--- src/rtl/vedic_pkg.sv ---
// Shared types and constants for the Vedic product accumulator.
package vedic_pkg;

  // Default accumulator width; 12 bits hold 16 x 225 = 3600 without saturating.
  localparam int DEF_ACC_W = 12;
  // Default batch-length field width; a length of 0 encodes 2^DEF_LEN_W products.
  localparam int DEF_LEN_W = 4;
  // Width of one product from the 4x4 multiplier.
  localparam int PROD_W    = 8;

  typedef enum logic {
    ACCUM  = 1'b0,
    OUTPUT = 1'b1
  } state_e;

endpackage

--- src/rtl/vedic_sat_add.sv ---
// Combinational unsigned saturating adder: accumulator plus one 8-bit product.
module vedic_sat_add
  import vedic_pkg::*;
#(
  parameter int ACC_W = DEF_ACC_W
) (
  input  logic [ACC_W-1:0]  acc_i,
  input  logic [PROD_W-1:0] prod_i,
  output logic [ACC_W-1:0]  sum_o,
  output logic              ovf_o
);

  logic [ACC_W:0] sum_wide;

  // Add in ACC_W+1 bits; the carry-out marks overflow and forces all-ones.
  always_comb begin
    sum_wide = {1'b0, acc_i} + {{(ACC_W + 1 - PROD_W){1'b0}}, prod_i};
    ovf_o    = sum_wide[ACC_W];
    sum_o    = sum_wide[ACC_W] ? '1 : sum_wide[ACC_W-1:0];
  end

endmodule

--- src/rtl/vedic_product_accumulator.sv ---
// Sums a programmable-length batch of multiplier products into a saturating
// accumulator and hands the batch result downstream over valid/ready.
module vedic_product_accumulator
  import vedic_pkg::*;
#(
  parameter int ACC_W = DEF_ACC_W,
  parameter int LEN_W = DEF_LEN_W
) (
  input  logic              clk,
  input  logic              rst_n,
  input  logic              ena,
  input  logic              clear,
  input  logic [LEN_W-1:0]  acc_len,
  input  logic              prod_valid,
  input  logic [PROD_W-1:0] prod_data,
  output logic              prod_ready,
  output logic              res_valid,
  output logic [ACC_W-1:0]  res_data,
  output logic              res_ovf,
  input  logic              res_ready
);

  state_e             state_q, state_d;
  logic [ACC_W-1:0]   acc_q, acc_d;
  logic [LEN_W-1:0]   cnt_q, cnt_d;
  logic [LEN_W-1:0]   len_q, len_d;
  logic               ovf_q, ovf_d;
  logic [ACC_W-1:0]   res_data_q, res_data_d;
  logic               res_ovf_q, res_ovf_d;

  logic [ACC_W-1:0]   add_sum;
  logic               add_ovf;
  logic [LEN_W-1:0]   len_eff;
  logic [LEN_W-1:0]   len_m1;
  logic               accept;
  logic               last_beat;

  vedic_sat_add #(
    .ACC_W (ACC_W)
  ) u_sat_add (
    .acc_i  (acc_q),
    .prod_i (prod_data),
    .sum_o  (add_sum),
    .ovf_o  (add_ovf)
  );

  // Handshake qualifiers and batch-length decode; L-1 wraps so length 0 gives 2^LEN_W-1.
  always_comb begin
    prod_ready = (state_q == ACCUM) && ena && !clear;
    accept     = prod_valid && prod_ready;
    len_eff    = (cnt_q == '0) ? acc_len : len_q;
    len_m1     = len_eff - LEN_W'(1);
    last_beat  = accept && (cnt_q == len_m1);
  end

  // Next-state logic: clear beats both handshakes; ena=0 holds everything.
  always_comb begin
    // NOTE: every _d gets its hold value first so no path leaves it unassigned (no latch).
    state_d    = state_q;
    acc_d      = acc_q;
    cnt_d      = cnt_q;
    len_d      = len_q;
    ovf_d      = ovf_q;
    res_data_d = res_data_q;
    res_ovf_d  = res_ovf_q;
    if (ena) begin
      if (clear) begin
        state_d = ACCUM;
        acc_d   = '0;
        cnt_d   = '0;
        ovf_d   = 1'b0;
      end else begin
        case (state_q)
          ACCUM: begin
            if (accept) begin
              acc_d = add_sum;
              ovf_d = ovf_q | add_ovf;
              if (cnt_q == '0) begin
                len_d = acc_len;
              end
              if (last_beat) begin
                state_d    = OUTPUT;
                cnt_d      = '0;
                res_data_d = add_sum;
                res_ovf_d  = ovf_q | add_ovf;
              end else begin
                cnt_d = cnt_q + LEN_W'(1);
              end
            end
          end
          OUTPUT: begin
            if (res_ready) begin
              state_d = ACCUM;
              acc_d   = '0;
              cnt_d   = '0;
              ovf_d   = 1'b0;
            end
          end
          default: state_d = ACCUM;
        endcase
      end
    end
  end

  // State registers with synchronous active-low reset.
  always_ff @(posedge clk) begin
    // NOTE: reset is sampled on the clock edge only, so rst_n stays out of the sensitivity list.
    if (!rst_n) begin
      state_q    <= ACCUM;
      acc_q      <= '0;
      cnt_q      <= '0;
      len_q      <= '0;
      ovf_q      <= 1'b0;
      res_data_q <= '0;
      res_ovf_q  <= 1'b0;
    end else begin
      // NOTE: non-blocking assignments keep every register updating from pre-edge values.
      state_q    <= state_d;
      acc_q      <= acc_d;
      cnt_q      <= cnt_d;
      len_q      <= len_d;
      ovf_q      <= ovf_d;
      res_data_q <= res_data_d;
      res_ovf_q  <= res_ovf_d;
    end
  end

  assign res_valid = (state_q == OUTPUT);
  assign res_data  = res_data_q;
  assign res_ovf   = res_ovf_q;

endmodule
--- config.mk ---
export PLATFORM = asap7
export DESIGN_NAME = vedic_product_accumulator
export DESIGN_NICKNAME = d
export VERILOG_FILES = /design/src/rtl/vedic_pkg.sv /design/src/rtl/vedic_sat_add.sv /design/src/rtl/vedic_product_accumulator.sv
export SDC_FILE = /design/constraint.sdc
export NUM_CORES = 1
export LEC_CHECK = 0
export BUFFER_PORTS_ARGS = -buffer_cell BUFx2_ASAP7_75t_R
export CELL_PAD_IN_SITES_DETAIL_PLACEMENT = 1
export CELL_PAD_IN_SITES_GLOBAL_PLACEMENT = 1
export CORE_ASPECT_RATIO = 1.1
export CORE_MARGIN = 1
export CORE_UTILIZATION = 35
export CORNER = TC
export CTS_BUF_LIST = BUFx2_ASAP7_75t_R BUFx4_ASAP7_75t_R BUFx8_ASAP7_75t_R
export DETAILED_ROUTE_END_ITERATION = 10
export PLACE_DENSITY_LB_ADDON = 0.1
export SLEW_MARGIN = 20
export SYNTH_ARGS = -nofsm -noshare
export SYNTH_HDL_FRONTEND = slang
export SYNTH_SLANG_ARGS = --single-unit
--- constraint.sdc ---
# times in ps, capacitances in fF
create_clock -name clk -period 835 [get_ports clk]
set_input_delay 41.75 -clock clk [delete_from_list [all_inputs] [get_ports clk]]
set_output_delay 41.75 -clock clk [all_outputs]
set_load 1 [all_outputs]
# Word level (Yosys, flattened, before mapping)
# Cells that the tools add are included.
# W data, S select, Z words.
word_totals:
  reg_bits: 35
  out_inout_bits: 15
classes:
  addsub: 3
  eq_ne: 3
  muxes: 20
  bitwise_logic: 3
  n_reduce_logical: 9
ops:
  columns: ["operator", "n"]
  rows:
  - ["$mux W12", 4]
  - ["$pmux W12 S2", 1]
  - ["$mux W4", 5]
  - ["$add A12 B8 Y13", 1]
  - ["$pmux W4 S2", 1]
  - ["$mux W1", 7]
  - ["$ne A3 B3 Y1 const B", 2]
  - ["$reduce_and A5 Y1", 1]
  - ["$add A4 B1 Y4 const B", 1]
  - ["$eq A4 B4 Y1", 1]
  - ["$logic_and A1 B1 Y1", 4]
  - ["$logic_not A4 Y1", 1]
  - ["$pmux W1 S2", 2]
  - ["$reduce_and A4 Y1", 1]
  - ["$sub A4 B1 Y4 const B", 1]
  - ["$reduce_and A3 Y1", 1]
  - ["$not A1 Y1", 2]
  - ["$logic_not A1 Y1", 1]
  - ["$or A1 B1 Y1", 1]

# Longest topological paths before layout
# Gate-level depths: netlist (run 1).
logic_depth:
  ltp_word: 9
  mapped_depth: 11
  depth_no_buf: 9

# Cells and area by module
# A second synthesis (run 1) with hierarchy kept.
hier_totals:
  hier_cells: 288
  area_unflattened_um2: 35.269
by_module_without_submodules:
  columns: ["module", "n_inst", "cells_per_inst", "area_each_um2", "seq_area_each_um2"]
  rows:
  - ["vedic_product_accumulator", 1, 215, 26.521, 10.206]
  - ["vedic_sat_add", 1, 73, 8.748, 0.000]

# Least setup slack after synthesis (run 1)
# Ideal clock, no wire load.
synth_path:
  path_type: "reg-to-reg"
  start: "register cnt_q[1]"
  end: "register res_data_q[11] (netlist: res_data[11])"
  setup_time_ps: 20.1
  arrival_time_ps: 334.8
  required_ps: 814.9
  path_slack_ps: 480.1
  path_stages_with_launch: 12
  path_buffers: 4
  period_less_slack_ps: 354.9
  path_cell_list: "DFFHQNx1 > BUFx6f > AND4x1 > BUFx6f > NOR2x1 > AO21x1 > OR4x1 > AO32x1 > BUFx6f > INVx2 > BUFx2 > OA211x2"
synth_between:
  elab_chain_len: 6
synth_lines:
  columns: ["item", "line_no", "source"]
  rows:
  - ["start, declared", "vedic_product_accumulator.sv:25", "logic [LEN_W-1:0] cnt_q, cnt_d;"]
  - ["start signal, assigned", "vedic_product_accumulator.sv:120", "cnt_q <= cnt_d;"]
  - ["$logic_not A4 Y1", "vedic_product_accumulator.sv:51", "len_eff = (cnt_q == '0) ? acc_len : len_q;"]
  - ["$mux W4", null, null]
  - ["$sub A4 B1 Y4", "vedic_product_accumulator.sv:52", "len_m1 = len_eff - LEN_W'(1);"]
  - ["$eq A4 B4 Y1 *", "vedic_product_accumulator.sv:53", "last_beat = accept && (cnt_q == len_m1);"]
  - ["$logic_and A1 B1 Y1 *", "vedic_product_accumulator.sv:53", null]
  - ["$reduce_and A5 Y1 (no line) *", null, null]
  - ["end signal, assigned", "vedic_product_accumulator.sv:123", "res_data_q <= res_data_d;"]
  - ["end, declared", "vedic_product_accumulator.sv:28", "logic [ACC_W-1:0] res_data_q, res_data_d;"]
# Mark *: on every way between the ends. The rest lies on a longest branch, timed or not.
# A chain may end at the register's enable or synchronous reset.

# Worst setup path after layout (run 1)
layout_path:
  start: "register cnt_q[0]"
  end: "register res_data_q[7] (netlist: res_data[7])"
# Same word-level chain as after synthesis.

==> results of run 1 <==
==> worst max-delay path, cell delays in order, from the launching register on <==
cell and delay (ps):
DFFHQNx1 85, AND4x1 84, NOR3x2 37, OR4x1 42, AO21x1 22, AO32x1 74, INVx2 56, OA211x2 40
==> synth_stat cells (all sizes together) (5+ instances only) <==
cell type and instances:
OR4 5, BUF 16, INV 37, OA211 21, NAND2 15, DFFHQN 35, AO21 14, OA21 35
AND3 10, AND2 23, NOR2 10, XNOR2 14, OR3 14, OR2 6, AO22 6
==> metrics by stage <==
stage | instances | util | total power (uW)
floorplan | 281 | - | 69.9
global placement | 373 | 0.386 | 72.9
CTS | 381 | 0.392 | 97.3
global route | 381 | 0.392 | 99.9
finish | 381 | 0.392 | 96.1
detailed placement | 373 | 0.386 | 72.9
==> power breakdown <==
part           leakage, uW  internal (uW)  switching, uW
sequential         0.00769           50.6           1.13
clock             0.000529           8.73           16.9
combinational       0.0269           9.47           9.24
==> worst min-delay path by stage <==
stage / from / to / slack [ps]
final: acc_len[3] / len_q[3] / 19
after detailed placement: res_data[7] / res_data[7] / 76
after CTS: acc_len[3] / len_q[3] / 16
after global routing: acc_len[3] / len_q[3] / 12
after floorplan: acc_len[1] / len_q[1] / 61
after global placement: res_data[11] / res_data[11] / 77
==> flip-flops by register name, indices dropped and copies added, names as in the netlist <==
signal / cells
acc_q: 12
res_valid: 1
res_data: 12
len_q: 4
cnt_q: 4
ovf_q: 1
res_ovf: 1
==> logic make-up (layout without fill, tap and decap cells) <==
| logic type | after synthesis | after routing | share of synthesized area |
|---|---|---|---|
| adder cells (fa/ha/maj) | 2 | 2 | 0.00976 |
| buffers and inverters | 53 | 77 | 0.0955 |
| AO/OA/AOI/OAI | 83 | 83 | 0.269 |
| flip-flops | 35 | 35 | 0.297 |
| AND/OR/NAND/NOR | 91 | 91 | 0.250 |
| XOR/XNOR | 17 | 17 | 0.0794 |
==> routing by layer <==
layer,vias up,routed length [microns],track usage
M3,77,350,0.132
M2,1319,289,0.132
M6,0,0,0
M7,-,0,0
M1,999,-,-
M5,0,25,0.0207
M4,24,38,0.0197
==> placed cells by master (no fill, tap or decap), drive strengths merged <==
cell / n
AOI221: 1
AO31: 2
NOR2: 10
NAND3: 3
OR2: 6
XNOR2: 14
OR3: 14
OA211: 21
NAND2: 15
AO32: 2
FA: 1
AO22: 6
AND3: 10
BUF: 39
AND4: 3
AND2: 23
OR4: 5
AO21: 14
INV: 38
DFFHQN: 35
OA21: 35
NOR3: 2
MAJ: 1
XOR2: 3
OAI21: 1
OA222: 1
==> layout make-up <==
| type | instances | area share |
|---|---|---|
| clock inverters | 1 | 0.00154 |
| flip-flops and latches | 35 | 0.270 |
| multi-input cells | 193 | 0.552 |
| repair buffers | 32 | 0.0617 |
| well taps | 76 | 0.0586 |
| clock buffers | 7 | 0.0135 |
| inverters | 37 | 0.0432 |
==> results by group, run 1 <==
Clock tree
  • Resize count post-CTS: 0
  • H-tree Lvls: 2
  • Root Driver: BUFx2
  • Clock transition at path regs: 33 ps
  • TritonCTS clock tree: done
  • Max Root-Sink Buffers: 2
  • Hold_buf cts: 0
  • Worst-Skew Late Latency: 53 ps
  • CTS Buf Count: 5
  • Sink Count: 35
  • Post-CTS setup buffers: 0

Layout
  • Ant. Diodes: 0
  • Layout cell share with drive strength beyond 1: 0.485
  • Multi-input gate area: 20.9 sq um
  • Post-route cell area: 37.8 sq um
  • Area grow syn2layout: 10.1%
  • Nets@finish: 323
  • # fillers: 622
  • Sequential cell area: 10.2 sq um

Place
  • Hpwl dp: 514 microns
  • Dpl cell area: 37.3 sq um
  • GPL Wtd Cong: 0.520
  • IO Port Bufs: 32
  • Worst slack, placed: 375 ps

Yosys
  • Most used DFF post-synth: DFFHQNx1
  • Mean Syn Cell Area: 0.122 sq um
  • Top cell type's share of synthesized area: 0.297
  • Register area share after synthesis: 0.297
  • Ys async rst share: 0
  • Yosys reg bits: 35
  • Syn Inst Count: 281
  • Yosys Warn Count: 1
  • Mapped Nets: 300
  • Post-synth top area cell: DFFHQNx1
  • Synth area leaders: DFFHQNx1 (30%), OA21x2 (10%), OA211x2 (7.1%)
  • Synth cell types: 30
  • Cell Area, Synth: 34.4 sq um

Global route
  • Number of global-route vias before repair: 2409
  • First-pass GRT wire length: 1.14 mm
  • Largest net degree at the start of global routing: 37
  • Total grt overflow: 0
  • GR Util All Layers: 0.0625

Drt
  • Average wire per standard cell: 1.85 microns
  • Drt pass-1 iters: 3
  • Vias post-DR: 2419
  • Residual DRC count: 0
  • Post-route antenna net violation count: 0
  • Routed WL: 704 microns
  • Vias per cell: 6.35
  • DRT iter0 DRCs: 85

Pwr
  • P_leak: 0.0351 uW
  • Pwr per Cell Area: 2540 nW/um^2
  • Worst IR Drop VDD: 0.854 mV

Floorplan
  • Die height: 12.4 microns
  • Starting Density: 0.356
  • Top Ports: 33
  • DIE AREA: 142 sq um
  • Area of the core: 96.4 sq um
  • Row count: 38
  • Die extent in x: 11.4 microns

STA
  • Max Fclk: 2180 MHz
  • Final setup violation count: 0
  • Final Hold Fails: 0
  • Min cycle time layout: 459 ps
  • Final Cycle Share: 0.549
  • Slew Limit Fails: 0
  • RSZ-0062 raised after global routing: false
  • Hold_ws: 18.8 ps
  • Tightest Pin Transition: 149 ps
  • Worst Setup Slack, final: 376 ps
  • Relative slew slack: 0.533
  • Post-Route Setup TNS: 0 ps
  • Layout Skew: 4.22 ps

Critical path
  • Worst Setup SP: cnt_q[0]
  • Max FO, Critical Path: 18
  • Critical path type: register to register
  • CP endpoint: res_data[7]
  • Crit. End Element: register
  • Setup slack, reg-to-reg: 376 ps
  • Crit path required time: 876 ps
  • Reg2reg start: cnt_q[0]
  • Crit path DAT: 500 ps
  • FF-to-FF End: res_data[7]
  • Critical Path Source Type: register
  • Worst Reg-to-Reg Cells: 7

Run
  • Max Cap Viol: 0

Worst hold path
  • Hold Crit Depth: 2
  • Worst hold path type: input port to register

Run status
  • Outcome: finished, final reports clean
Power figures use the tool's default switching activity.
==> inputs of run 2 (changes only) <==
clock period = 410 ps   (was 835 ps; I/O delays follow)
==> run 2 against run 1 <==
Compared with the run above:
- combinational power grew 110%
- final area grew 2.1%
- sequential share of layout area shrank 0.55 points
- critical path type unchanged
- clock power is 110% higher
- final cell count rose by 2.4%
==> results by group, run 2 (same netlist as run 1, synthesis figures left out) <==
Worst hold path
  • Worst hold path type: input port to register
  • Hold Crit Depth: 4 (+2)
  • Hold Startpoint: res_ready
  • Hold EP: res_valid

Layout
  • Area grow syn2layout: 12.4%
  • Nets@finish: 332 (+2.8%)
  • Layout cell share with drive strength beyond 1: 0.500 (+0.0148)
  • # fillers: 628 (+0.96%)
  • Commonest non-fill, non-tap cell in the layout: BUFx2
  • Ant. Diodes: 0 (unchanged)
  • Most frequent cells in the layout: BUFx2 (39), INVx1 (36), OA21x2 (35), DFFHQNx1 (35), AND2x2 (23)

Clock tree
  • Sink Count: 35 (unchanged)
  • Clock transition at path regs: 39 ps (+6 ps)
  • H-tree Lvls: 2 (unchanged)
  • Root Driver: BUFx2
  • Post-CTS setup buffers: 0 (unchanged)
  • Max Root-Sink Buffers: 2 (unchanged)
  • TritonCTS clock tree: done
  • CTS Buf Count: 5 (unchanged)
  • Worst-Skew Late Latency: 55 ps (+2 ps)

Run status
  • Outcome: finished, final reports clean

Place
  • IO Port Bufs: 32 (unchanged)
  • Hpwl dp: 526 microns (+2.2%)
  • Worst slack, placed: 44.9 ps (-330 ps)
  • GPL Wtd Cong: 0.542 (+4.4%)

Critical path
  • CP cell instances: AND4x1 -> BUFx3 -> NAND2x1 -> OA21x2 -> OR4x1 -> AO32x1 -> BUFx3 -> OR3x1 -> OA211x2
  • Slowest cell on crit path: DFFHQNx1
  • Worst Reg-to-Reg Cells: 9 (+2)
  • Crit path required time: 461 ps (-415 ps)
  • Critical path type: register to register
  • FF-to-FF End: res_data[1]
  • Crit. End Element: register
  • Max FO, Critical Path: 15 (-3)
  • Worst path max stage delay: 65 ps (-20 ps)
  • Cell seen most often among critical-path stages: BUFx3
  • Critical Path Source Type: register
  • Setup slack, reg-to-reg: 39 ps (-337 ps)
  • Crit path DAT: 423 ps (-77 ps)
  • Reg2reg start: cnt_q[3]

STA
  • Slew Limit Fails: 0 (unchanged)
  • Final Hold Fails: 0 (unchanged)
  • Post-Route Setup TNS: 0 ps (unchanged)
  • Hold_ws: 8.18 ps (-10.6 ps)
  • Layout Skew: 6.24 ps (+2.02 ps)
  • Final setup violation count: 0 (unchanged)
  • Worst Setup Slack, final: 38.8 ps (-337 ps)
  • Min cycle time layout: 371 ps (-87.6 ps)
  • Relative slew slack: 0.617 (+0.0836)
  • Tightest Pin Transition: 123 ps (-26.7 ps)
  • Max Fclk: 2690 MHz (+24%)
  • Final Cycle Share: 0.905 (+0.356)
  • RSZ-0062 raised after global routing: false

Global route
  • Number of global-route vias before repair: 2452 (+1.8%)
  • Total grt overflow: 0 (unchanged)
  • First-pass GRT wire length: 1.14 mm (+0.62%)
  • GR Util All Layers: 0.0624 (-0.000139)
  • Largest net degree at the start of global routing: 37 (unchanged)

Floorplan
  • Top Ports: 33 (unchanged)
  • Row count: 38 (unchanged)
  • Area of the core: 96.4 sq um (unchanged)
  • Die height: 12.4 microns (unchanged)
  • Die extent in x: 11.4 microns (unchanged)
  • DIE AREA: 142 sq um (unchanged)
  • Starting Density: 0.356 (unchanged)

Pwr
  • P_leak: 0.0366 uW (+4.4%)
  • Pwr per Cell Area: 5130 nW/um^2 (+100%)
  • Worst IR Drop VDD: 1.17 mV (+37%)

Drt
  • M4 WL post-DR: 33 microns (-13%)
  • DRT iter0 DRCs: 44 (-48%)
  • Vias per cell: 6.23 (-1.9%)
  • Wire length on M2: 295 microns (+2.1%)
  • M3 Wirelength: 353 microns (+0.86%)
  • Vias post-DR: 2430 (+0.45%)
  • Average wire per standard cell: 1.80 microns (-2.6%)
  • Routed WL: 702 microns (-0.28%)
  • Drt pass-1 iters: 4 (+1)
  • Post-route antenna net violation count: 0 (unchanged)
  • Residual DRC count: 0 (unchanged)

Run
  • Max Cap Viol: 0 (unchanged)
[run 2: layout make-up]
cell class	count	area, sq um	area share
clock inverters	3	0.233	0.00604
multi-input cells	193	20.9	0.540
repair buffers	41	3.09	0.0801
well taps	76	2.22	0.0574
clock buffers	5	0.365	0.00944
inverters	37	1.63	0.0423
flip-flops and latches	35	10.2	0.264
[run 2: worst max-delay path by stage]
| stage | cells past startpoint | slack, ps | from | to |
|---|---|---|---|---|
| after floorplan | 11 | 55 | cnt_q[1] | res_data[11] |
| after global placement | 9 | 45 | cnt_q[0] | res_data[6] |
| after detailed placement | 9 | 45 | cnt_q[3] | res_data[4] |
| after CTS | 9 | 38 | cnt_q[3] | res_data[1] |
| after global routing | 9 | 30 | cnt_q[3] | res_data[1] |
| final | 9 | 39 | cnt_q[3] | res_data[1] |
[run 2: worst max-delay path, delay by kind of cell, from the launching register on]
family	cells	cell delay, ps
simple gates	4	136
flops	1	65
compound gates	3	93
buf+inv	2	70
[run 2: what timing repair did]
action | CTS | global route
hold endpoints to repair | 2 | 0
resized for setup | 0 | 0
hold buffers | 2 | 0
[run 2: power breakdown]
part / leakage (uW) / internal, uW / switching (uW)
Combinational: 0.0283 / 20.2 / 19.5
Clock: 0.000597 / 15.5 / 38.3
Sequential: 0.00769 / 103 / 1.75
[run 2: metal layers]
layer,part of all wire,vias up,track usage
M7,0,-,0
M6,0,0,0
M5,0.027,0,0.0163
M4,0.047,22,0.0158
M3,0.50,82,0.137
M2,0.42,1309,0.133
M1,-,1017,-
[run 2: through the flow]
stage / utilization / total power, uW / std cells / cell area [sq um]
CTS: 0.400 / 200 / 390 / 38.6
floorplan: - / 142 / 281 / 34.4
detailed placement: 0.393 / 149 / 380 / 37.9
global route: 0.400 / 205 / 390 / 38.6
finish: 0.400 / 198 / 390 / 38.6
global placement: 0.393 / 149 / 380 / 37.9
==> inputs of run 3 (changes only) <==
ABC_AREA = 1   (was unset)
==> run 3 against run 2 <==
Compared with the run above:
- wire length grew 7.4%
- core utilization grew 0.33 points
- sequential cell count is the same
- register-to-register slack is essentially flat
- critical path type unchanged
==> results by group, run 3 <==
Clock tree
  • Post-CTS setup buffers: 0 (unchanged)
  • Max Root-Sink Buffers: 2 (unchanged)
  • Clock transition at path regs: 23 ps (-17 ps)
  • H-tree Lvls: 2 (unchanged)
  • Resize count post-CTS: 0 (unchanged)
  • Worst-Skew Late Latency: 56 ps (about the same)
  • TritonCTS clock tree: done
  • Sink Count: 35 (unchanged)
  • CTS Buf Count: 5 (unchanged)
  • Root Driver: BUFx4

STA
  • Layout Skew: 3.44 ps (-2.80 ps)
  • Slew Limit Fails: 0 (unchanged)
  • Final Hold Fails: 0 (unchanged)
  • RSZ-0062 raised after global routing: false
  • Relative slew slack: 0.604 (-0.0126)
  • Final setup violation count: 0 (unchanged)
  • Min cycle time layout: 372 ps (+0.754 ps)
  • Final Cycle Share: 0.907 (+0.00184)
  • Max Fclk: 2690 MHz (-0.20%)
  • Tightest Pin Transition: 127 ps (+4.04 ps)
  • Post-Route Setup TNS: 0 ps (unchanged)
  • Hold_ws: 3.34 ps (-4.84 ps)

Critical path
  • Setup slack, reg-to-reg: 38 ps (about the same)
  • CP cell instances: NAND2x2 -> NOR3x1 -> NOR2x1 -> NAND3x1 -> INVx1 -> OAI21x1 -> NAND2x1 -> NOR2x2 -> NAND2x1 -> AOI21x1
  • Crit path DAT: 421 ps (-2 ps)
  • Reg2reg start: cnt_q[2]
  • Crit. End Element: register
  • Crit path required time: 459 ps (-2 ps)
  • Worst path max stage delay: 79 ps (+14 ps)
  • CP endpoint: res_data[5]
  • Critical Path Source Type: register
  • Worst Reg-to-Reg Cells: 10 (+1)
  • Critical path type: register to register
  • Cell seen most often among critical-path stages: NAND2x1
  • Delay-heaviest family, CP: simple AND/OR/NAND/NOR gates
  • WP depth: 10 (+1)
  • Max FO, Critical Path: 14 (-1)
  • Slowest cell on crit path: DFFHQNx1
  • Buf/Inv on CP: 1 (-1)
  • FF-to-FF End: res_data[5]
  • Worst Setup SP: cnt_q[2]

Drt
  • Average wire per standard cell: 1.73 microns (-3.7%)
  • Routed WL: 754 microns (+7.4%)
  • M3 Wirelength: 367 microns (+4.0%)
  • M4 WL post-DR: 36 microns (+9.1%)
  • Vias per cell: 5.86 (-6.0%)
  • Uppermost layer routed: M5
  • DRT iter0 DRCs: 29 (-34%)
  • Wire length on M2: 329 microns (+12%)
  • Post-route antenna net violation count: 0 (unchanged)
  • Vias post-DR: 2547 (+4.8%)
  • Drt pass-1 iters: 2 (-2)
  • Residual DRC count: 0 (unchanged)

Pwr
  • Comb power frac: 0.248 (+0.048)
  • Worst IR Drop VDD: 1.39 mV (+19%)
  • Pint: 156 uW (+13%)
  • Pwr per Cell Area: 5260 nW/um^2 (+2.5%)
  • Reg power frac: 0.462 (-0.067)
  • Clock share of power: 0.289 (+0.018)
  • Sw Ratio: 0.315 (+0.0149)
  • P_leak: 0.0373 uW (+1.9%)
  • Switching pwr: 71.8 uW (+21%)

Global route
  • Largest net degree at the start of global routing: 22 (-41%)
  • Total grt overflow: 0 (unchanged)
  • GR Util All Layers: 0.0633 (+0.000932)
  • First-pass GRT wire length: 1.26 mm (+11%)
  • Number of global-route vias before repair: 2626 (+7.1%)

Floorplan
  • Area of the core: 107 sq um (+11%)
  • Die height: 13.0 microns (+4.8%)
  • Row count: 40 (+5.3%)
  • Die extent in x: 12.0 microns (+4.8%)
  • Starting Density: 0.358 (+0.00170)
  • Top Ports: 33 (unchanged)
  • DIE AREA: 156 sq um (+9.8%)

Place
  • GPL Wtd Cong: 0.508 (-6.4%)
  • IO Port Bufs: 32 (unchanged)
  • Hpwl dp: 614 microns (+17%)

Yosys
  • Ys async rst share: 0 (unchanged)
  • Post-synth top area cell: DFFHQNx1
  • Yosys reg bits: 35 (unchanged)
  • Register area share after synthesis: 0.266 (-0.0315)
  • Count leader, synth: NAND2x1
  • Syn Inst Count: 322 (+15%)
  • Mean Syn Cell Area: 0.119 sq um (-2.4%)
  • Mapped Nets: 341 (+14%)
  • Synth area leaders: DFFHQNx1 (27%), AOI21x1 (12%), NAND2x1 (12%)
  • Top cells by instance count after synthesis: NAND2x1 (53), AOI21x1 (40), INVx1 (40)
  • Top cell type's share of synthesized area: 0.266 (-0.0315)
  • Synth cell types: 28 (-6.7%)
  • Most used DFF post-synth: DFFHQNx1
  • Cell Area, Synth: 38.4 sq um (+12%)
  • Yosys Warn Count: 1 (unchanged)

Run
  • Max Cap Viol: 0 (unchanged)

Worst hold path
  • Worst hold path type: input port to register

Layout
  • Ant. Diodes: 0 (unchanged)
  • Most frequent cells in the layout: NAND2x1 (53), INVx1 (40), AOI21x1 (40)
  • Layout cell share with drive strength beyond 1: 0.270 (-0.230)
  • # fillers: 709 (+13%)
  • Area grow syn2layout: 12.8%
  • Nets@finish: 374 (+13%)
  • Commonest non-fill, non-tap cell in the layout: NAND2x1

Run status
  • Outcome: finished, final reports clean
run 3: changes by cell type after synthesis, moves of 8 or more:
cell     delta
AOI21x1    +40
NAND2x1    +38
OAI21x1    +34
OA21x2     -31
OA211x2    -19
NOR2x1     +16
XOR2x2     +13
OR3x1      -12
XNOR2x2    -10
AND3x1      -8
run 3: power groups by stage:
stage	combinational (uW)	sequential (uW)	clock (uW)
after floorplan	47.0	109	0
after global placement	57.2	110	0
after detailed placement	57.2	110	0
after CTS	57.5	105	67.4
after global routing	60.2	106	70.6
final	56.6	105	66.0
run 3: final cells by class:
type,instances,area (sq um),area share
multi-input combinational,233,25.3,0.584
inverter,41,1.81,0.0417
tap,80,2.33,0.0538
sequential,35,10.2,0.236
clock buffer,6,0.685,0.0158
timing repair buffer,39,2.93,0.0676
clock inverter,1,0.0583,0.00135
run 3: what timing repair did:
action	in CTS	in global routing
endpoints found under the hold margin	1	0
endpoints found under the setup margin	0	0
hold buffers	1	0
run 3: cells by family (layout without fill, tap and decap cells):
logic type,after synthesis,count (layout),synth area share
AOI/OAI and AO/OA,98,98,0.288
DFF,35,35,0.266
and+or+nand+nor,114,114,0.282
buffers and inverters,54,87,0.0755
adders and majority gates,1,1,0.00531
xor gates and xnor gates,20,20,0.0835
run 3: per-layer routing:
| layer | vias to the layer above | GRT usage |
|---|---|---|
| M7 | - | 0 |
| M6 | 0 | 0 |
| M5 | 0 | 0.0177 |
| M4 | 25 | 0.0171 |
| M3 | 65 | 0.129 |
| M2 | 1368 | 0.143 |
| M1 | 1089 | - |
run 3: worst min-delay path by stage:
stage | start | endpoint | slack [ps] | cells past startpoint
global route | ena | res_valid | 4 | 3
floorplan | acc_len[2] | len_q[2] | 37 | 2
CTS | ena | res_valid | 3 | 3
finish | acc_len[0] | len_q[0] | 3 | 3
global placement | acc_len[2] | len_q[2] | 59 | 3
detailed placement | acc_len[2] | len_q[2] | 58 | 3
run 3: worst register-to-register path, stage by stage, from the launching register on:
cell	delay [ps]
DFFHQNx1	79
NAND2x2	38
NOR3x1	33
NOR2x1	30
NAND3x1	19
INVx1	19
OAI21x1	13
NAND2x1	42
NOR2x2	54
NAND2x1	28
AOI21x1	12
run 3: per-stage QoR:
| stage | power [uW] | instances | util | setup WS, ps | instance area (sq um) |
|---|---|---|---|---|---|
| detailed placement | 167 | 427 | 0.396 | 37.8 | 42.5 |
| global route | 236 | 435 | 0.404 | 14.1 | 43.3 |
| finish | 228 | 435 | 0.404 | 38.1 | 43.3 |
| CTS | 230 | 435 | 0.404 | 35.6 | 43.3 |
| floorplan | 156 | 322 | - | 61.0 | 38.4 |
| global placement | 167 | 427 | 0.396 | 41.9 | 42.5 |
